`src/rtl/can_acf_pkg.sv`:
```
// Shared types and defaults for the CAN acceptance-filter controller.
package can_acf_pkg;

  localparam int DEF_NUM_AF = 4;
  localparam int DEF_ID_W   = 32;

  // Value the masked XOR must equal for a slot to match.
  localparam int COMPARE = 0;

  localparam logic CFG_SEL_MASK = 1'b0;
  localparam logic CFG_SEL_ID   = 1'b1;

  typedef enum logic [1:0] {
    ST_IDLE  = 2'd0,
    ST_SCAN  = 2'd1,
    ST_WRITE = 2'd2
  } acf_state_e;

endpackage

```
`src/rtl/can_acf_match.sv`:
```
// Single-slot ID/mask compare: bits set in afmr must agree between id and afir.
module can_acf_match
  import can_acf_pkg::*;
#(
  parameter int ID_W = DEF_ID_W
) (
  input  logic [ID_W-1:0] id,
  input  logic [ID_W-1:0] afir,
  input  logic [ID_W-1:0] afmr,
  output logic            match
);

  assign match = (((id ^ afir) & afmr) == ID_W'(COMPARE));

endmodule

```
`src/rtl/can_acf_ctrl.sv`:
```
// CAN acceptance-filter controller: scans ID/mask slots one per cycle and
// forwards accepted IDs to the RX FIFO.
module can_acf_ctrl
  import can_acf_pkg::*;
#(
  parameter  int NUM_AF = DEF_NUM_AF,
  parameter  int ID_W   = DEF_ID_W,
  localparam int IDX_W  = (NUM_AF > 1) ? $clog2(NUM_AF) : 1
) (
  input  logic              i_sys_clk,
  input  logic              i_reset,
  input  logic [NUM_AF-1:0] i_uaf,
  input  logic              i_cfg_wr,
  input  logic              i_cfg_sel,
  input  logic [IDX_W-1:0]  i_cfg_idx,
  input  logic [ID_W-1:0]   i_cfg_data,
  output logic              o_cfg_err,
  input  logic              i_rx_valid,
  input  logic [ID_W-1:0]   i_rx_id,
  output logic              o_rx_ready,
  output logic              o_fifo_wr,
  output logic [ID_W-1:0]   o_fifo_id,
  output logic [IDX_W-1:0]  o_fifo_hit,
  output logic              o_fifo_all,
  input  logic              i_fifo_full,
  output logic              o_acfbsy,
  output logic              o_rej,
  output logic              o_ovf
);

  acf_state_e        state;
  logic [IDX_W-1:0]  idx;
  logic [ID_W-1:0]   afmr [NUM_AF];
  logic [ID_W-1:0]   afir [NUM_AF];
  logic [ID_W-1:0]   id_q;
  logic [NUM_AF-1:0] uaf_q;
  logic [IDX_W-1:0]  hit_q;
  logic              all_q;
  logic [ID_W-1:0]   last_id;
  logic [IDX_W-1:0]  last_hit;
  logic              last_all;
  logic              busy;
  logic              cfg_err;

  logic slot_match;
  logic slot_hit;
  logic last_slot;
  logic in_write;
  logic fifo_wr;

  can_acf_match #(.ID_W(ID_W)) u_match (
    .id    (id_q),
    .afir  (afir[idx]),
    .afmr  (afmr[idx]),
    .match (slot_match)
  );

  assign slot_hit  = slot_match && uaf_q[idx];
  assign last_slot = (idx == IDX_W'(NUM_AF - 1));

  always_ff @(posedge i_sys_clk) begin
    if (i_reset) begin
      state    <= ST_IDLE;
      idx      <= '0;
      afmr     <= '{default: '0};
      afir     <= '{default: '0};
      id_q     <= '0;
      uaf_q    <= '0;
      hit_q    <= '0;
      all_q    <= 1'b0;
      last_id  <= '0;
      last_hit <= '0;
      last_all <= 1'b0;
      busy     <= 1'b0;
      cfg_err  <= 1'b0;
    end else begin
      cfg_err <= 1'b0;
      // Writes are only safe while no message can be looking at the slot.
      if (i_cfg_wr) begin
        if (state == ST_IDLE && !i_uaf[i_cfg_idx]) begin
          if (i_cfg_sel == CFG_SEL_ID) afir[i_cfg_idx] <= i_cfg_data;
          else                         afmr[i_cfg_idx] <= i_cfg_data;
        end else begin
          cfg_err <= 1'b1;
        end
      end

      case (state)
        ST_IDLE: begin
          if (i_rx_valid) begin
            id_q  <= i_rx_id;
            uaf_q <= i_uaf;
            idx   <= '0;
            hit_q <= '0;
            busy  <= 1'b1;
            if (i_uaf == '0) begin
              all_q <= 1'b1;
              state <= ST_WRITE;
            end else begin
              all_q <= 1'b0;
              state <= ST_SCAN;
            end
          end
        end
        ST_SCAN: begin
          if (slot_hit) begin
            hit_q <= idx;
            state <= ST_WRITE;
          end else if (last_slot) begin
            busy  <= 1'b0;
            state <= ST_IDLE;
          end else begin
            idx <= idx + 1'b1;
          end
        end
        ST_WRITE: begin
          if (!i_fifo_full) begin
            last_id  <= id_q;
            last_hit <= hit_q;
            last_all <= all_q;
          end
          busy  <= 1'b0;
          state <= ST_IDLE;
        end
        default: begin
          busy  <= 1'b0;
          state <= ST_IDLE;
        end
      endcase
    end
  end

  // Pulses decode the registered state; reset masks them within the same cycle
  // so an aborted message never reaches the FIFO.
  assign in_write   = (state == ST_WRITE) && !i_reset;
  assign fifo_wr    = in_write && !i_fifo_full;
  assign o_fifo_wr  = fifo_wr;
  assign o_ovf      = in_write && i_fifo_full;
  assign o_rej      = (state == ST_SCAN) && last_slot && !slot_hit && !i_reset;
  assign o_rx_ready = (state == ST_IDLE) && !i_reset;
  assign o_acfbsy   = busy && !i_reset;
  assign o_cfg_err  = cfg_err && !i_reset;

  assign o_fifo_id  = i_reset ? '0   : (fifo_wr ? id_q  : last_id);
  assign o_fifo_hit = i_reset ? '0   : (fifo_wr ? hit_q : last_hit);
  assign o_fifo_all = i_reset ? 1'b0 : (fifo_wr ? all_q : last_all);

endmodule

```
`config.mk`:
```
export PLATFORM = ihp-sg13g2
export DESIGN_NAME = can_acf_ctrl
export DESIGN_NICKNAME = d
export VERILOG_FILES = /design/src/rtl/can_acf_pkg.sv /design/src/rtl/can_acf_match.sv /design/src/rtl/can_acf_ctrl.sv
export SDC_FILE = /design/constraint.sdc
export NUM_CORES = 1
export LEC_CHECK = 0
export BUFFER_PORTS_ARGS = -buffer_cell sg13g2_buf_2
export CORE_MARGIN = 22
export CORE_UTILIZATION = 43
export CTS_BUF_LIST = sg13g2_buf_4
export DETAILED_ROUTE_END_ITERATION = 10
export PLACE_DENSITY = 0.67
export SETUP_SLACK_MARGIN = 0.1
export SYNTH_ARGS = -nofsm -noshare
export SYNTH_HDL_FRONTEND = slang
export SYNTH_SLANG_ARGS = --single-unit
```
`constraint.sdc`:
```
create_clock -name i_sys_clk -period 1.8 [get_ports i_sys_clk]
set_input_delay 0.18 -clock i_sys_clk [delete_from_list [all_inputs] [get_ports i_sys_clk]]
set_output_delay 0.18 -clock i_sys_clk [all_outputs]
set_load 0.02 [all_outputs]
```
==> results by group, run 1 <==
Place
  – Dpl ws: -80.9 ps
  – Placed cells: 2517
  – HPWL Detailed: 59.6 mm
  – Input/output buffers: 116
  – Final GP Congestion: around 0.51

STA
  – Clock skew: 29.5 ps
  – Max Fclk: 427 MHz
  – Setup violators final: 8
  – Final Hold Viols: 0
  – Setup WS post-layout: -542 ps
  – Max-fanout violation count: 1
  – Slew margin rel.: 0.839
  – Worst hold slack: 84.9 ps
  – Tightest Pin Transition: 404 ps
  – Slew Limit Fails: 0
  – Fin crit share: 1.30
  – Unrepaired setup endpoints after global routing: yes
  – Tmin final: approximately 2300 ps

Critical path
  – RR Endpoint: idx[1]$_SDFFE_PP0P_
  – Crit Reg-Reg Startpoint: idx[0]$_SDFFE_PP0P_
  – Crit path max fanout: 7
  – Reg2reg path depth: 21
  – Worst reg2reg setup slack: -540 ps
  – Critical path launch point type: register
  – Critical path capture point type: register
  – Required time of the worst setup path: 2130 ps
  – Arrival time at the worst endpoint: 2670 ps
  – Crit path kind: reg2reg

Synth
  – Dominant synthesized flop cell: dfrbpq_1
  – Yosys reg bits: 336
  – Top-count cell post-synth: nand2_1
  – Area share of the largest cell type after synthesis: 0.522
  – Yosys warning count: 1
  – Netlist Area Pre-Place: approximately 32000 µm²
  – Top cells by count, synth: nand2_1 (685), a21oi_1 (393), dfrbpq_1 (336)
  – Sequential share of the synthesized area: 0.522
  – Gate Count Post-Synth: roughly 2000
  – Synth area leaders: dfrbpq_1 (52%), nand2_1 (16%), a21oi_1 (11%)
  – Yosys top cell by area: dfrbpq_1
  – Syn Area/Cell: 15.7 µm²
  – Netlist cell types: 35

Drt
  – Vias per std cell: approximately 5.7
  – Via count: 15600
  – Post-route DRC: 0
  – Drt initial violations: slightly below 900
  – Drt first pass iters: 4
  – Total Wirelength: 76.9 mm
  – Drt wl/cell: between 20 and 30 µm
  – Detail Route Antenna Nets: 0

Cells and area
  – Area of the multi-input gates: around 13000 µm²
  – Antenna cells: 0
  – Fillers: 4117
  – Fin nets: 2765
  – Register area: about 16000 µm²
  – Final std cells w/o fill: 2720
  – Post-layout util: 0.534
  – Proportion of layout cells with a drive suffix above 1: 0.135
  – Layout area overhead: 22.9%

Clocking
  – Max H-tree Level: 4
  – CTS Buffer Depth: 3
  – Worst-skew pair later-pin latency: 460 ps
  – TritonCTS Sinks: 336
  – CTS root buf: buf_4
  – TritonCTS clock tree: built
  – Reg clk slew, reported paths: 50 ps
  – CTS Buf Count: 77

Global route
  – GR Layer Usage Metal3: 0.165
  – First-pass GRT wire length: 115 mm
  – Gr busiest metal: Metal2
  – GRT Residual Overflow: 0
  – GR Util Metal4: 0.00325
  – Initial antenna violation count: 0
  – Largest net degree at the start of global routing: 17
  – Vias in the first global route: around 16000
  – GRT Metal2 Usage: 0.244
  – Total GRT Usage: 0.101

Run
  – # Max-Cap Violations: 0

Floorplanning
  – Core area: 72700 µm²
  – Die width: roughly 310 µm
  – Die Y: approximately 310 µm
  – Tapcells: 0
  – Initial core utilization: 0.434
  – I/O Pins: 117
  – Row cnt: 71
  – Die area: 99200 µm²

Hold path
  – Hold Path Depth: 5
  – Worst hold start: i_fifo_full
  – Hold Path End: last_id[14]$_SDFFE_PP0P_
  – Worst Hold Class: in2reg

Pwr
  – Pwr Density: 391 nW/µm²
  – Peak VDD IR: 9.53 mV
  – Lkg Pwr: 2290 nW

Run status
  – Status: finished with violations
  – Failing checks: max-fanout violations, negative setup slack
==> critical path, stage by stage (launching register included) <==
cell and delay [ps]:
dfrbpq_2 230, buf_8 110, buf_2 120, mux2_1 180, xnor2_1 110, a22oi_1 150
nand4_1 190, nor3_2 130, buf_1 100, buf_1 60, buf_2 70, buf_2 80
buf_2 70, buf_1 60, buf_1 60, buf_1 60, buf_1 60, nand4_1 90
buf_4 110, buf_1 80, a21oi_2 60, nor3_2 40
==> routing by layer <==
layer	wire [µm]	vias to the layer above
Metal1	-	7942
Metal2	38300	7257
Metal3	35400	390
Metal4	3170	4
Metal5	24	-
==> worst max-delay path by stage <==
stage / startpoint / to / slack (ps) / cells after the start
2_1_floorplan: idx[0]$_SDFFE_PP0P_ / idx[0]$_SDFFE_PP0P_ / 200 / 12
3_3_place_gp: idx[0]$_SDFFE_PP0P_ / busy$_SDFFE_PP0P_ / -60 / 11
3_5_place_dp: idx[0]$_SDFFE_PP0P_ / idx[0]$_SDFFE_PP0P_ / -80 / 11
4_1_cts: idx[0]$_SDFFE_PP0P_ / o_rej / -450 / 10
5_1_grt: idx[0]$_SDFFE_PP0P_ / hit_q[1]$_SDFFE_PP0P_ / -630 / 21
6_report: idx[0]$_SDFFE_PP0P_ / idx[1]$_SDFFE_PP0P_ / -540 / 21
==> sequential cells by signal, summed over array words and instances (netlist names) <==
name / cells
afir: 128
afmr: 128
id_q: 32
last_id: 32
uaf_q: 4
hit_q: 2
idx: 2
last_hit: 2
state: 2
all_q: 1
busy: 1
cfg_err: 1
last_all: 1
==> per-stage QoR <==
step | TNS, ps | cell area [µm²] | power [W]
floorplan | 0 | 34000 | 0.0111
global placement | -323 | 35700 | 0.0114
detailed placement | -391 | 35700 | 0.0115
CTS | -2270 | 38500 | 0.0151
global route | -3860 | 38800 | 0.0156
finish | -3070 | 38800 | 0.0152
==> final cells by class <==
class,instances,share of cell area
clock buffers,81,0.0303
clock inverters,29,0.00468
inverters,30,0.00440
multi-input cells,1432,0.336
flip-flops and latches,336,0.424
tie cells,336,0.0629
repair buffers,476,0.137
==> placed cells by master (no fill, tap or decap), types with 50 or more instances in the layout <==
master | netlist | layout
buf_1 | 125 | 166
buf_4 | 24 | 117
dlygate4sd3_1 | 0 | 70
a21oi_1 | 393 | 378
dfrbpq_1 | 336 | 333
xor2_1 | 50 | 50
nand2_1 | 685 | 677
tiehi | 1 | 336
inv_1 | 29 | 50
buf_2 | 51 | 167
==> power by group <==
| group | switching [W] | total, W | internal, W |
|---|---|---|---|
| Sequential | 0.000111 | 0.0103 | 0.0102 |
| Combinational | 0.000633 | 0.00117 | 0.000536 |
| Clock | 0.00192 | 0.00364 | 0.00171 |
| Total | 0.00266 | 0.0152 | 0.0125 |
==> repair_timing <==
item	4_1_cts	5_1_grt
setup buffers	14	9
pin swaps	14	8
hold endpoints to repair	296	0
endpoints found under the setup margin	40	160
hold buffers	70	0
gates cloned	0	0
gates resized for setup	29	48
==> kinds of logic after synthesis <==
kind of cell / synth area share
and+or+nand+nor: 0.216
AOI/OAI and AO/OA: 0.136
DFF: 0.522
buffers and inverters: 0.0699
xor gates and xnor gates: 0.0248
muxes: 0.0312
other: 0.000230
(Power assumes the default switching activity.)
==> run 2: changes to the inputs <==
CORE_ASPECT_RATIO = 1.75   (was default)
CORE_UTILIZATION = 24   (was 43)
PLACE_DENSITY = 0.45   (was 0.67)
==> results by group, run 2 (same netlist as run 1, synthesis figures left out) <==
Clocking
  – Max H-tree Level: 3 (-1)
  – CTS Buf Count: 65 (-16%)
  – TritonCTS Sinks: 336 (unchanged)
  – Worst-skew pair later-pin latency: 470 ps (about the same)
  – Reg clk slew, reported paths: 60 ps (about the same)
  – CTS root buf: buf_4
  – TritonCTS clock tree: built
  – CTS Buffer Depth: 3 (unchanged)

Cells and area
  – Fin nets: 2806 (+1.5%)
  – Antenna cells: 0 (unchanged)
  – Commonest non-fill, non-tap cell in the layout: nand2_1
  – Final design area excluding fillers: 40100 µm² (+3.5%)
  – Layout area overhead: 27.2%
  – Largest registers: afir (128), afmr (128)
  – Proportion of layout cells with a drive suffix above 1: 0.161 (+0.0254)
  – Commonest cells after routing, fill and taps aside: nand2_1 (647), a21oi_1 (358), tiehi (336)

Critical path
  – Crit-path cells: buf_8 -> buf_4 -> buf_1 -> mux4_1 -> xor2_1 -> nand2_2 -> nand4_1 -> nor3_2 -> buf_1 -> buf_1 -> buf_1 -> buf_1 -> buf_1 -> buf_1 -> buf_1 -> buf_1 -> nand4_1 -> buf_4 -> o21ai_1 -> a21oi_1
  – Crit path kind: reg2reg
  – Critical path capture point type: register
  – Crit path max fanout: 8 (+1)
  – Crit Reg-Reg Startpoint: idx[0]$_SDFFE_PP0P_
  – CP max stage delay: 270 ps (+40 ps)
  – Worst reg2reg setup slack: -560 ps (-20 ps)
  – Most used cell, CP: buf_1
  – Critical path launch point type: register
  – WP buf/inv: 12 (-1)
  – Reg2reg path depth: 20 (-4.8%)
  – Crit-path leading delay family: buffers and inverters
  – Arrival time at the worst endpoint: 2710 ps (+40 ps)
  – Required time of the worst setup path: 2140 ps (about the same)
  – Critical path's slowest cell: dfrbpq_2
  – RR Endpoint: hit_q[1]$_SDFFE_PP0P_

Floorplanning
  – Die Y: 524 µm (+66%)
  – Die width: 318 µm (+1.0%)
  – Initial core utilization: 0.242 (-0.192)
  – Core area: 130000 µm² (+79%)
  – Die area: 167000 µm² (+68%)
  – Tapcells: 0 (unchanged)
  – Row cnt: 126 (+77%)
  – I/O Pins: 117 (unchanged)

STA
  – Max-fanout violation count: 0 (-1)
  – Setup violators final: 8 (unchanged)
  – Worst hold slack: 104 ps (+19.3 ps)
  – Setup WS post-layout: -564 ps (-22.6 ps)
  – Final Hold Viols: 0 (unchanged)
  – Slew margin rel.: 0.879 (+0.0406)
  – Unrepaired setup endpoints after global routing: yes
  – Tightest Pin Transition: 302 ps (-102 ps)
  – Max Fclk: 423 MHz (-0.96%)
  – Slew Limit Fails: 0 (unchanged)
  – Tmin final: 2360 ps (+22.6 ps)
  – Fin crit share: 1.31 (+0.0126)
  – Clock skew: 27.4 ps (-2.08 ps)

Drt
  – Total Wirelength: 87.8 mm (+14%)
  – Metal3 WL: 35.2 mm (-0.58%)
  – Wl on Metal2: 50.6 mm (+32%)
  – Detail Route Antenna Nets: 0 (unchanged)
  – Post-route DRC: 0 (unchanged)
  – Vias per std cell: 5.66 (-1.3%)
  – Routed length on Metal4: 1.98 mm (-38%)
  – Drt first pass iters: 5 (+1)
  – Drt wl/cell: 31.7 µm (+12%)
  – Via count: 15700 (+0.49%)
  – Drt initial violations: 752 (-13%)

Pwr
  – Sw Pwr: 0.00282 W (+5.7%)
  – Combinational fraction of design power: 0.083 (+0.006)
  – Total power: 0.0150 W (-0.77%)
  – Lkg Pwr: 5790 nW (+150%)
  – Peak VDD IR: 18.1 mV (+90%)
  – Internal power: 0.0122 W (-2.2%)
  – Pwr Density: 375 nW/µm² (-4.1%)
  – Sequential power share: 0.686 (+0.003)
  – Sw frac: 0.187 (+0.0114)
  – Clk pwr share: 0.230 (-0.010)

Global route
  – Total GRT Usage: 0.0679 (-0.0330)
  – GRT Residual Overflow: 0 (unchanged)
  – Largest net degree at the start of global routing: 9 (-8)
  – Initial antenna violation count: 1 (+1)
  – Vias in the first global route: 15600 (-1.2%)
  – First-pass GRT wire length: 126 mm (+9.7%)

Place
  – Input/output buffers: 116 (unchanged)
  – Final GP Congestion: 0.508 (-0.16%)
  – HPWL Detailed: 69.4 mm (+16%)
  – Dpl cell area: 36200 µm² (+1.4%)

Hold path
  – Hold Path Depth: 4 (-1)
  – Worst Hold Class: in2reg
  – Hold Path End: cfg_err$_SDFF_PP0_
  – Worst hold start: i_cfg_idx[0]

Run status
  – Status: finished with violations
  – Failing checks: negative setup slack

Run
  – # Max-Cap Violations: 0 (unchanged)
## run 2: layer usage
layer / share of wire / up-vias / global-route usage
Metal5: 0 / - / 0
Metal3: 0.40 / 286 / 0.0970
Metal1: - / 8047 / -
Metal2: 0.58 / 7337 / 0.184
Metal4: 0.023 / 0 / 0.000179
## run 2: worst max path at each step
| stage | from | endpoint | slack, ps | depth (start not counted) |
|---|---|---|---|---|
| after floorplan | idx[0]$_SDFFE_PP0P_ | idx[0]$_SDFFE_PP0P_ | 200 | 12 |
| after global placement | idx[0]$_SDFFE_PP0P_ | hit_q[1]$_SDFFE_PP0P_ | -320 | 14 |
| after detailed placement | idx[0]$_SDFFE_PP0P_ | state[1]$_SDFFE_PP0P_ | -310 | 12 |
| after CTS | idx[0]$_SDFFE_PP0P_ | o_rej | -650 | 11 |
| after global routing | idx[0]$_SDFFE_PP0P_ | o_rej | -780 | 12 |
| final | idx[0]$_SDFFE_PP0P_ | hit_q[1]$_SDFFE_PP0P_ | -560 | 20 |
## run 2: final cells by class
cell class	count	area, µm²
clock inverters	41	270
multi-input cells	1432	13200
clock buffers	65	943
flip-flops and latches	336	16500
tie cells	336	2440
fillers	8822	90200
repair buffers	529	6610
inverters	30	172
## run 2: metrics by stage
stage	util	setup TNS, ps	worst slack (ps)	cells
after floorplan	-	0	200	2344
after global placement	0.278	-2900	-315	2558
after detailed placement	0.278	-2690	-312	2558
after CTS	0.297	-2300	-649	2738
after global routing	0.308	-4840	-776	2769
final	0.308	-3450	-564	2769
## run 2: what timing repair did
item | 4_1_cts | 5_1_grt
endpoints found under the setup margin | 66 | 177
hold endpoints to repair | 297 | 6
hold buffers | 70 | 1
setup buffers | 4 | 30
pin swaps | 11 | 44
gates resized for setup | 37 | 152
## run 2: worst min-delay path: cells and delay by family
family,cells,cell delay [ps]
multiplexers,1,170
AND/OR/NAND/NOR,2,120
buffers and inverters,1,70
## run 2: power groups by stage
stage | clock [W] | combinational [W] | sequential, W
global route | 0.00383 | 0.00138 | 0.0103
finish | 0.00346 | 0.00126 | 0.0103
floorplan | 0 | 0.000715 | 0.0104
CTS | 0.00350 | 0.00120 | 0.0103
detailed placement | 0 | 0.00108 | 0.0105
global placement | 0 | 0.00107 | 0.0105
==> run 3: changes to the inputs <==
==> constraint.sdc (replaced) <==
create_clock -name i_sys_clk -period 1.8 [get_ports i_sys_clk]
set_input_delay 0.18 -clock i_sys_clk [delete_from_list [all_inputs] [get_ports i_sys_clk]]
set_output_delay 0.18 -clock i_sys_clk [all_outputs]
set_load 0.1 [all_outputs]
==> results by group, run 3 (same netlist as run 1, synthesis figures left out) <==
Clocking
  – CTS root buf: buf_4
  – Reg clk slew, reported paths: 60 ps (about the same)
  – CTS Buffer Depth: 3 (unchanged)
  – Worst-skew pair later-pin latency: 470 ps (about the same)
  – TritonCTS clock tree: built
  – CTS Buf Count: 63 (-3.1%)
  – Max H-tree Level: 3 (unchanged)
  – TritonCTS Sinks: 336 (unchanged)

Critical path
  – Beginning of the critical path: idx[0]$_SDFFE_PP0P_
  – Required time of the worst setup path: 1620 ps (-520 ps)
  – Crit Reg-Reg Startpoint: idx[0]$_SDFFE_PP0P_
  – CP max stage delay: 230 ps (-40 ps)
  – Crit-path cells: buf_8 -> buf_4 -> mux4_1 -> xor2_1 -> buf_4 -> a22oi_1 -> nand4_1 -> nor3_2 -> and4_2 -> nor4_2 -> buf_16
  – Most used cell, CP: buf_4
  – Critical path capture point type: output port
  – Crit-path leading delay family: simple AND/OR/NAND/NOR gates
  – Critical path launch point type: register
  – Arrival time at the worst endpoint: 2170 ps (-540 ps)
  – WP buf/inv: 4 (-8)
  – Worst reg2reg setup slack: -540 ps (+20 ps)
  – Crit path kind: reg2out
  – Critical path's slowest cell: dfrbpq_2
  – Crit path max fanout: 6 (-2)

Drt
  – Drt first pass iters: 4 (-1)
  – Drt wl/cell: 32.2 µm (+1.7%)
  – Via count: 15500 (-0.83%)
  – Vias per std cell: 5.65 (-0.14%)
  – Drt initial violations: 802 (+6.6%)
  – Post-route DRC: 0 (unchanged)
  – Total Wirelength: 88.7 mm (+1.0%)
  – Detail Route Antenna Nets: 0 (unchanged)

Place
  – Placed cells: 2559 (+0.039%)
  – Final GP Congestion: 0.511 (+0.45%)
  – Input/output buffers: 116 (unchanged)
  – HPWL Detailed: 70.7 mm (+2.0%)
  – Dpl ws: -286 ps (+26.0 ps)

Hold path
  – Worst hold start: i_cfg_idx[0]
  – Worst Hold Class: in2reg

STA
  – Max-fanout violation count: 0 (unchanged)
  – Tmin final: 2350 ps (-18.7 ps)
  – Slew Limit Fails: 0 (unchanged)
  – Setup WS post-layout: -545 ps (+18.7 ps)
  – Final Hold Viols: 0 (unchanged)
  – Clock skew: 36.8 ps (+9.37 ps)
  – Max Fclk: 426 MHz (+0.80%)
  – Slew margin rel.: 0.885 (+0.00550)
  – Setup violators final: 8 (unchanged)
  – Tightest Pin Transition: 288 ps (-13.8 ps)
  – Unrepaired setup endpoints after global routing: yes
  – Fin crit share: 1.30 (-0.0104)

Floorplanning
  – Die Y: 524 µm (unchanged)
  – Tapcells: 0 (unchanged)
  – I/O Pins: 117 (unchanged)
  – Initial core utilization: 0.242 (unchanged)
  – Die width: 318 µm (unchanged)
  – Die area: 167000 µm² (unchanged)
  – Core area: 130000 µm² (unchanged)
  – Row cnt: 126 (unchanged)

Cells and area
  – Final std cells w/o fill: 2750 (-0.69%)
  – Largest registers: afir (128), afmr (128)
  – Commonest cells after routing, fill and taps aside: nand2_1 (650), a21oi_1 (356), tiehi (336)
  – Fin nets: 2791 (-0.53%)
  – Antenna cells: 0 (unchanged)
  – Proportion of layout cells with a drive suffix above 1: 0.151 (-0.00944)
  – Commonest non-fill, non-tap cell in the layout: nand2_1
  – Layout area overhead: 27.5%

Global route
  – Largest net degree at the start of global routing: 9 (unchanged)
  – Vias in the first global route: 15900 (+1.4%)
  – GRT Residual Overflow: 0 (unchanged)
  – Total GRT Usage: 0.0693 (+0.00136)
  – Initial antenna violation count: 0 (-1)
  – First-pass GRT wire length: 128 mm (+1.7%)

Pwr
  – Combinational fraction of design power: 0.085 (+0.002)
  – Total power: 0.0149 W (-0.63%)
  – Pwr Density: 371 nW/µm² (-0.85%)
  – Sw Pwr: 0.00276 W (-1.8%)
  – Clk pwr share: 0.225 (-0.005)
  – Peak VDD IR: 19.6 mV (+8.4%)
  – Lkg Pwr: 5790 nW (about the same)
  – Sequential power share: 0.690 (+0.004)
  – Internal power: 0.0122 W (-0.36%)
  – Sw frac: 0.185 (-0.00222)

Run status
  – Failing checks: negative setup slack
  – Status: finished with violations

Run
  – # Max-Cap Violations: 0 (unchanged)
run 3: through the flow:
| stage | TNS (ps) | hold slack, ps | util | area, µm² |
|---|---|---|---|---|
| 2_1_floorplan | -79.5 | 268 | - | 34000 |
| 3_3_place_gp | -2180 | 285 | 0.282 | 36800 |
| 3_5_place_dp | -1970 | 288 | 0.282 | 36800 |
| 4_1_cts | -1890 | 8.38 | 0.304 | 39600 |
| 5_1_grt | -4800 | 61.5 | 0.309 | 40200 |
| 6_report | -3360 | 141 | 0.309 | 40200 |
run 3: layout make-up:
class	instances	area (µm²)
clock buffer	65	943
timing repair buffer	516	6770
tie	336	2440
sequential	336	16500
fill	8798	90100
clock inverter	35	205
inverter	30	172
multi-input combinational	1432	13200
run 3: worst min-delay path: cells and delay by family:
family / cells / cell delay, ps
simple gates: 2 / 140
buf+inv: 1 / 70
mux: 1 / 170
run 3: power by group through the flow:
stage          clock network, W  logic (W)  registers [W]
3_3_place_gp                  0    0.00110         0.0105
6_report                0.00337    0.00127         0.0103
3_5_place_dp                  0    0.00111         0.0105
4_1_cts                 0.00341    0.00124         0.0103
5_1_grt                 0.00372    0.00139         0.0103
2_1_floorplan                 0   0.000735         0.0104
run 3: path summary, 6_finish.rpt:
| check | endpoint | cells after the start |
|---|---|---|
| min reg2reg | afir[113]$_SDFFE_PP0P_ | 2 |
| max reg2reg | hit_q[1]$_SDFFE_PP0P_ | 18 |
| min | cfg_err$_SDFF_PP0_ | 4 |
| max | o_rej | 11 |
run 3: metal layers:
metal	track usage	vias up	wire length [µm]
Metal5	0	-	44
Metal3	0.0982	275	35200
Metal1	-	8002	-
Metal4	0.00171	3	2270
Metal2	0.187	7260	51200
run 3: timing repair:
action / CTS / global route
hold buffers: 71 / 1
gates resized for setup: 83 / 82
setup buffers: 6 / 14
setup endpoints to repair: 50 / 218
pin swaps: 16 / 24
endpoints found under the hold margin: 297 / 1
